**config.mk**
```make
export PLATFORM = ihp-sg13g2
export DESIGN_NAME = sad_min_select
export DESIGN_NICKNAME = d
export VERILOG_FILES = /design/src/rtl/sad_min_select.sv
export SDC_FILE = /design/constraint.sdc
export NUM_CORES = 1
export LEC_CHECK = 0
export ABC_AREA = 1
export BUFFER_PORTS_ARGS = -buffer_cell sg13g2_buf_2
export CORE_ASPECT_RATIO = 0.7
export CORE_MARGIN = 17
export CORE_UTILIZATION = 25
export DETAILED_ROUTE_END_ITERATION = 6
export GPL_TIMING_DRIVEN = 0
export SETUP_SLACK_MARGIN = 0.3
export SLEW_MARGIN = 10
export SYNTH_ARGS = -nofsm -noshare
export SYNTH_HDL_FRONTEND = slang
export SYNTH_SLANG_ARGS = --single-unit
```
**constraint.sdc**
```tcl
create_clock -name clk -period 1.4 [get_ports clk]
set_input_delay 0.28 -clock clk [delete_from_list [all_inputs] [get_ports clk]]
set_output_delay 0.28 -clock clk [all_outputs]
set_load 0.02 [all_outputs]
```
**src/rtl/sad_min_select.sv**
```systemverilog
// Minimum-SAD selector: collects NUM_CAND sums over valid/ready and holds {min, index}.
// Optional early exit on a threshold hit is enabled by defining SAD_MIN_EARLY_EXIT_EN.
module sad_min_select #(
  parameter int unsigned DATA_W   = 32,
  parameter int unsigned NUM_CAND = 16,
  parameter int unsigned IDX_W    = 4
) (
  input  logic              clk,
  input  logic              rst,
  input  logic              start,
  input  logic              in_valid,
  input  logic [DATA_W-1:0] in_sum,
  output logic              in_ready,
  output logic              res_valid,
  input  logic              res_ready,
  output logic [DATA_W-1:0] res_min,
  output logic [IDX_W-1:0]  res_idx,
`ifdef SAD_MIN_EARLY_EXIT_EN
  input  logic [DATA_W-1:0] thresh,
  output logic              res_early,
`endif
  output logic              busy
);

  localparam logic [1:0] S_IDLE    = 2'd0;
  localparam logic [1:0] S_COLLECT = 2'd1;
  localparam logic [1:0] S_DONE    = 2'd2;

  localparam longint unsigned MAX_CAND = 64'd1 << IDX_W;
  localparam logic [IDX_W-1:0] LAST_IDX = IDX_W'(NUM_CAND - 1);

  // The candidate counter must never wrap before the last accept.
  if (NUM_CAND < 1 || longint'(NUM_CAND) > MAX_CAND) begin : g_bad_num_cand
    $error("sad_min_select: NUM_CAND must lie in 1..2**IDX_W");
  end

  logic [1:0]        state_q, state_d;
  logic [IDX_W-1:0]  cnt_q, cnt_d;
  logic [DATA_W-1:0] min_q, min_d;
  logic [IDX_W-1:0]  idx_q, idx_d;
  logic              valid_q, valid_d;
  logic              early_q, early_d;
  logic              accept;
  logic              hit;

  assign accept = in_valid && (state_q == S_COLLECT);

`ifdef SAD_MIN_EARLY_EXIT_EN
  assign hit = (in_sum <= thresh);
`else
  assign hit = 1'b0;
`endif

  always_comb begin
    state_d = state_q;
    cnt_d   = cnt_q;
    min_d   = min_q;
    idx_d   = idx_q;
    valid_d = valid_q;
    early_d = early_q;
    case (state_q)
      S_IDLE: begin
        if (start) begin
          state_d = S_COLLECT;
          cnt_d   = '0;
          min_d   = '1;
          idx_d   = '0;
          early_d = 1'b0;
        end
      end
      S_COLLECT: begin
        if (accept) begin
          // Strict compare keeps the earliest index on ties.
          if (in_sum < min_q) begin
            min_d = in_sum;
            idx_d = cnt_q;
          end
          cnt_d = cnt_q + IDX_W'(1);
          if (cnt_q == LAST_IDX || hit) begin
            state_d = S_DONE;
            valid_d = 1'b1;
            early_d = hit;
          end
        end
      end
      S_DONE: begin
        if (res_ready) begin
          state_d = S_IDLE;
          valid_d = 1'b0;
        end
      end
      default: state_d = S_IDLE;
    endcase
  end

  always_ff @(posedge clk) begin
    if (rst) begin
      state_q <= S_IDLE;
      cnt_q   <= '0;
      min_q   <= '1;
      idx_q   <= '0;
      valid_q <= 1'b0;
      early_q <= 1'b0;
    end else begin
      state_q <= state_d;
      cnt_q   <= cnt_d;
      min_q   <= min_d;
      idx_q   <= idx_d;
      valid_q <= valid_d;
      early_q <= early_d;
    end
  end

  assign in_ready  = (state_q == S_COLLECT);
  assign busy      = (state_q != S_IDLE);
  assign res_valid = valid_q;
  assign res_min   = min_q;
  assign res_idx   = idx_q;

`ifdef SAD_MIN_EARLY_EXIT_EN
  assign res_early = early_q;
`else
  logic unused_early;
  assign unused_early = early_q ^ hit;
`endif

endmodule
```
==> flow_summary.toml, run 1 <==
[floorplanning]
start_util_pct = 26.0
fp.coreArea_um2 = 20300
dieHeight_um = 156
dieArea_um2 = 32400
io_pins = 76
die-width_um = 208
tap_cells = 0
num_rows = 31

[clock_network]
cts_htree_levels = 3
root_buffer = "buf_8"
numCtsBuffers = 9
clock_latency_ns = 0.18
cts_tree = "done"
clkTransAtPathRegs_ns = 0.03
cts_buffer_depth = 2
clock_sinks = 43

[detailed_routing]
vias = 3048
wl_metal3_mm = 6.66
drc = 0
viasPerCell = 5.15
routed_wl_mm = 13.8
route.metal4.wl_um = 211
ant_nets = 0
wl_metal2_mm = 6.87
firstDrtPassIters = 4
drtIter0Drc = 183
routedWlPerCell_um = 23.2

[final_layout]
antenna_cells = 0
final_area_um2 = 7500
regArea_um2 = 2130
layout_common_cells = "79 x buf_2, 70 x nand3_1, 52 x nand2_1, 52 x buf_1"
num-nets-final = 626
drive_gt1_share_pct = 34.3
multiInputGateArea_um2 = 2680
area_growth_pct = 41.9
fin_util_pct = 36.9
final_common_cell = "buf_2"
filler_cell_count = 1353

[critical_path]
crit_top_cell = "nand2_2"
cp_slowest_cell = "nor3_2"
critPathMaxFanout = 8
r2r_cells = 18
cp_cell_sequence = "buf_2, inv_2, nor2_2, a21oi_2, nand3_1, nor3_2, nand3_1, nor2_1, nand2_2, nand2_2, nand2_2, buf_8, buf_16, nand2_2, buf_8, buf_16, buf_16, buf_16, nand2_2, nand3_1"
crit_required_ns = 1.45
rrSetupSlack_ns = -0.29
path_depth = 20
r2r-end = "res_min[2]"
worstSetupEndpoint = "res_min[2]"
cp_top_family = "simple AND/OR/NAND/NOR gates"
crit_start = "in_sum[31]"
cp-end-kind = "flop"
path_buf_inv = 8
rr_startpoint = "res_min[31]"
start_kind = "input port"
worstPathArrival_ns = 1.75
critPathKind = "in2reg"
slowest_delay_ns = 0.20

[grt]
grt_max_degree = 9
grt_pass1_vias = 3130
grt_antenna_before_repair = 0
grt_overflow_total = 0
grt_pass1_wl_mm = 20.7
track_usage_pct = 5.66

[synthesis]
synth_compound_area_share_pct = 7.75
yosys.area_share.simple_pct = 40.3
syn_inst = 403
synth-seq-area-share_pct = 39.8
synthXorXnorAreaFrac_pct = 0.275
syn_area_per_cell_um2 = 13.1
synthMuxAreaShare_pct = 0
synth_cell_types = 26
netlist_area_um2 = 5290
ys_warn_count = 1
ys_ff_latch = 43
synth_comb_area_leader = "simple AND/OR/NAND/NOR gates"

[place]
hpwl_mm = 10.7
io_buffers = 75
place_area_um2 = 6430
gp_congestion = 0.538

[sta]
worst_hold_slack_ns = 0.257
setup_ws_ns = -0.300
drv_fanout = 0
setup_viol = 36
timing_hold_violations_final = 0
fin_crit_sh_pct = 121
clock_skew_ns = 0.00394
rsz0062_at_grt = "yes"
worst-slew-pin-transition_ns = 0.236
fmax_mhz = 588
final-max-slew-violation-count = 0
slew_headroom_pct = 90.6
fin_crit_ns = 1.70

[pwr]
p_leak_nw = 844
power.total_mw = 7.26
powerDensity_nw_per_um2 = 968
ir_drop_mv = 21.2

[worst_hold_path]
hold_path.class = "in2reg"

[outcome]
violations = "setup timing"
status = "finished with violations"

[run]
max_cap_violations = 0
[metal layers]
layer | vias to the layer above | track usage, % | share of wire (%)
Metal1 | 1658 | - | -
Metal2 | 1325 | 12.7 | 50
Metal3 | 61 | 10.2 | 48
Metal4 | 4 | 0 | 1.5
Metal5 | - | 0 | 0.073
[worst min-delay path by stage]
stage	start	endpoint	slack, ns	cells after the start
6_report	res_ready	res_valid	0.26	2
5_1_grt	res_ready	res_valid	0.26	2
4_1_cts	res_ready	res_valid	0.25	2
3_5_place_dp	res_valid	res_valid	0.31	2
3_3_place_gp	cnt_q[2]	cnt_q[2]	0.29	2
2_1_floorplan	cnt_q[2]	cnt_q[2]	0.28	2
[worst reg2reg max path, stage by stage (launching register included)]
cell,delay [ns]
dfrbpq_2,0.20
nor2_2,0.05
a21oi_2,0.06
nand3_1,0.13
nor3_2,0.20
nand3_1,0.12
nor2_1,0.10
nand2_2,0.06
nand2_2,0.04
nand2_2,0.05
buf_8,0.08
buf_16,0.07
nand2_2,0.03
buf_8,0.07
buf_16,0.07
buf_16,0.07
buf_16,0.07
nand2_2,0.04
nand3_1,0.04
[cell usage after synthesis (all sizes together)]
| library cell | n | share of area, % |
|---|---|---|
| nand2 | 102 | 17 |
| nand3 | 70 | 12 |
| inv | 56 | 6.1 |
| dfrbpq | 43 | 40 |
| nor2 | 25 | 3.5 |
| buf | 20 | 5.5 |
| a21oi | 18 | 3.1 |
| nand2b | 18 | 3.1 |
| a22oi | 11 | 2.3 |
| o21ai | 11 | 1.9 |
| nor2b | 10 | 1.7 |
| nor3 | 10 | 2.1 |
| nor4 | 3 | 0.62 |
| a21o | 1 | 0.24 |
| a221oi | 1 | 0.27 |
| nand3b | 1 | 0.24 |
| nand4 | 1 | 0.21 |
| tiehi | 1 | 0.14 |
| xnor2 | 1 | 0.27 |
[kinds of logic after synthesis]
| group | after synthesis |
|---|---|
| simple gates | 240 |
| compound gates | 42 |
| xor+xnor | 1 |
| buf+inv | 76 |
| flops | 43 |
| other cells | 1 |
[state kept, by name, indices dropped and copies added, names as in the netlist]
name and flops:
cnt_q 4, res_idx 4, res_min 32, res_valid 1, state_q 2
[where the power goes]
part,total [mW],switching [mW],internal [mW]
clock network,0.839,0.355,0.483
registers,2.56,0.304,2.25
logic,3.87,1.90,1.97
total,7.26,2.55,4.71
[through the flow]
step,TNS [ns],worst slack (ns),std cells
finish,-10.04,-0.300,592
floorplan,-0.924,-0.0318,445
detailed placement,-37.19,-1.17,540
CTS,-9.29,-0.299,574
global placement,-11.72,-0.363,520
global route,-13.62,-0.421,592
[timing repair]
action | CTS | global route
pin swaps | 11 | 10
resized for setup | 47 | 42
gates cloned | 0 | 0
endpoints found under the setup margin | 42 | 43
setup buffers | 20 | 18
hold buffers | 0 | 0
[layout make-up]
| cell class | count | area share [%] |
|---|---|---|
| sequential | 43 | 28.4 |
| multi-input combinational | 283 | 35.7 |
| inverter | 56 | 4.57 |
| timing repair buffer | 133 | 19.4 |
| tie | 43 | 4.16 |
| clock inverter | 5 | 0.363 |
| buffer | 20 | 4.57 |
| clock buffer | 9 | 2.83 |
No activity file was read; power rests on OpenSTA's default activity.
==> inputs of run 2 (changes only) <==
--- a/config.mk
+++ b/config.mk
@@ -6,11 +6,11 @@
 export NUM_CORES = 1
 export LEC_CHECK = 0
 export ABC_AREA = 1
-export BUFFER_PORTS_ARGS = -buffer_cell sg13g2_buf_2
 export CORE_ASPECT_RATIO = 0.7
 export CORE_MARGIN = 17
 export CORE_UTILIZATION = 25
 export DETAILED_ROUTE_END_ITERATION = 6
+export DONT_BUFFER_PORTS = 1
 export GPL_TIMING_DRIVEN = 0
 export SETUP_SLACK_MARGIN = 0.3
 export SLEW_MARGIN = 10
==> run 2 against run 1 <==
Effect of this change:
- the flow still finishes with violations (setup timing)
- via count is 7.8% lower
- critical path type is now reg2reg
- cell area is 8.3% lower
- highest routed layer is now Metal4
- combinational power is 13% lower
- critical endpoint is now res_min[8]
- register-to-register slack worse by 0.07 ns
- wire length is 0.62% lower
- clock skew hardly changed
==> flow_summary.toml, run 2 (synthesis results as in run 1) <==
[grt]
grt_pass1_wl_mm = 19.8
grt_max_degree = 9
grt_antenna_before_repair = 0
track_usage_pct = 5.49
grt_overflow_total = 0
grt_pass1_vias = 2789

[outcome]
status = "finished with violations"
violations = "setup timing"

[critical_path]
critPathKind = "reg2reg"
start_kind = "flop"
r2r_cells = 18
rr_startpoint = "res_min[30]"
r2r-end = "res_min[8]"
cp_top_family = "simple AND/OR/NAND/NOR gates"
cp_slowest_cell = "dfrbpq_2"
crit_top_cell = "nand2_2"
path_depth = 18
slowest_delay_ns = 0.24
cp_cell_sequence = "nor2_2, a21oi_1, nand3_1, nor3_2, nand3_1, nor2_1, nand2_2, nand2_2, nand2_2, buf_8, buf_16, nand2_2, buf_8, buf_16, buf_16, buf_16, nand2_2, nand3_1"
worstPathArrival_ns = 1.81
rrSetupSlack_ns = -0.36
path_buf_inv = 6
worstSetupEndpoint = "res_min[8]"
crit_required_ns = 1.45
crit_start = "res_min[30]"
critPathMaxFanout = 8
cp-end-kind = "flop"

[final_layout]
num-nets-final = 545
final_common_cell = "nand3_1"
antenna_cells = 0
fin_util_pct = 33.9
largest_reg_flops = 32
drive_gt1_share_pct = 25.8
layout_common_cells = "70 x nand3_1, 54 x nand2_1, 50 x inv_1"
filler_cell_count = 1348
area_growth_pct = 30.1
regArea_um2 = 2130
final_area_um2 = 6880
multiInputGateArea_um2 = 2670

[sta]
fmax_mhz = 568
setup_viol = 36
drv_fanout = 0
rsz0062_at_grt = "yes"
worst_hold_slack_ns = 0.159
fin_crit_ns = 1.76
slew_headroom_pct = 91.0
worst-slew-pin-transition_ns = 0.225
timing_hold_violations_final = 0
fin_crit_sh_pct = 126
clock_skew_ns = 0.00431
setup_ws_ns = -0.361
final-max-slew-violation-count = 0

[pwr]
ir_drop_mv = 16.6
power.total_mw = 7.09
powerDensity_nw_per_um2 = 1030
p_leak_nw = 883

[place]
place_area_um2 = 5750
hpwl_mm = 10.7
io_buffers = 0
gp_congestion = 0.520

[floorplanning]
fp.coreArea_um2 = 20300
start_util_pct = 26.0
dieArea_um2 = 32400
die-width_um = 208
num_rows = 31
dieHeight_um = 156
io_pins = 76
tap_cells = 0

[clock_network]
clock_sinks = 43
clock_latency_ns = 0.18
root_buffer = "buf_8"
cts_tree = "done"
cts_buffer_depth = 2
numCtsBuffers = 9
clkTransAtPathRegs_ns = 0.03
cts_htree_levels = 3
hold_buffers = 0

[detailed_routing]
ant_nets = 0
routedWlPerCell_um = 26.7
drc = 0
viasPerCell = 5.50
firstDrtPassIters = 4
vias = 2810
drtIter0Drc = 130
routed_wl_mm = 13.7

[run]
max_cap_violations = 0

[worst_hold_path]
hp-start = "rst"
hold_path.class = "in2reg"
==> run 2: routing by layer <==
layer | vias to the layer above | routed length (um) | GRT usage (%)
Metal1 | 1502 | - | -
Metal4 | 0 | 187 | 0
Metal5 | - | 0 | 0
Metal3 | 41 | 6710 | 10.2
Metal2 | 1267 | 6770 | 11.9
==> run 2: worst min path at each step <==
stage               slack, ns  cells past startpoint        end
detailed placement       0.31                      2   cnt_q[2]
finish                   0.16                      1  res_valid
floorplan                0.28                      2   cnt_q[2]
global placement         0.29                      2   cnt_q[2]
global route             0.14                      1  res_valid
CTS                      0.15                      1  res_valid
==> run 2: layout make-up <==
| type | instances | share of cell area (%) |
|---|---|---|
| buffer | 20 | 5.27 |
| inverter | 56 | 5.14 |
| sequential | 43 | 31.0 |
| clock inverter | 5 | 0.396 |
| clock buffer | 9 | 3.09 |
| tie | 43 | 4.54 |
| multi-input combinational | 283 | 38.8 |
| timing repair buffer | 52 | 11.7 |
==> run 2: power breakdown <==
part,total [mW],internal (mW),switching [mW]
Sequential,2.90,2.27,0.632
Clock,0.836,0.483,0.352
Combinational,3.35,1.82,1.53
Total,7.09,4.57,2.52
==> run 2: through the flow <==
step                      instances  worst slack, ns  setup TNS, ns
after floorplan                 445          -0.0318         -0.924
after global placement          445           -0.284          -9.24
after detailed placement        465            -1.15         -36.44
after CTS                       494           -0.378         -12.65
after global routing            511           -0.470         -16.02
final                           511           -0.361         -12.54
==> run 2: timing repair <==
item	CTS	global route
setup endpoints to repair	43	44
hold endpoints to repair	0	0
setup buffers	15	17
resized for setup	60	43
pin swaps	9	12
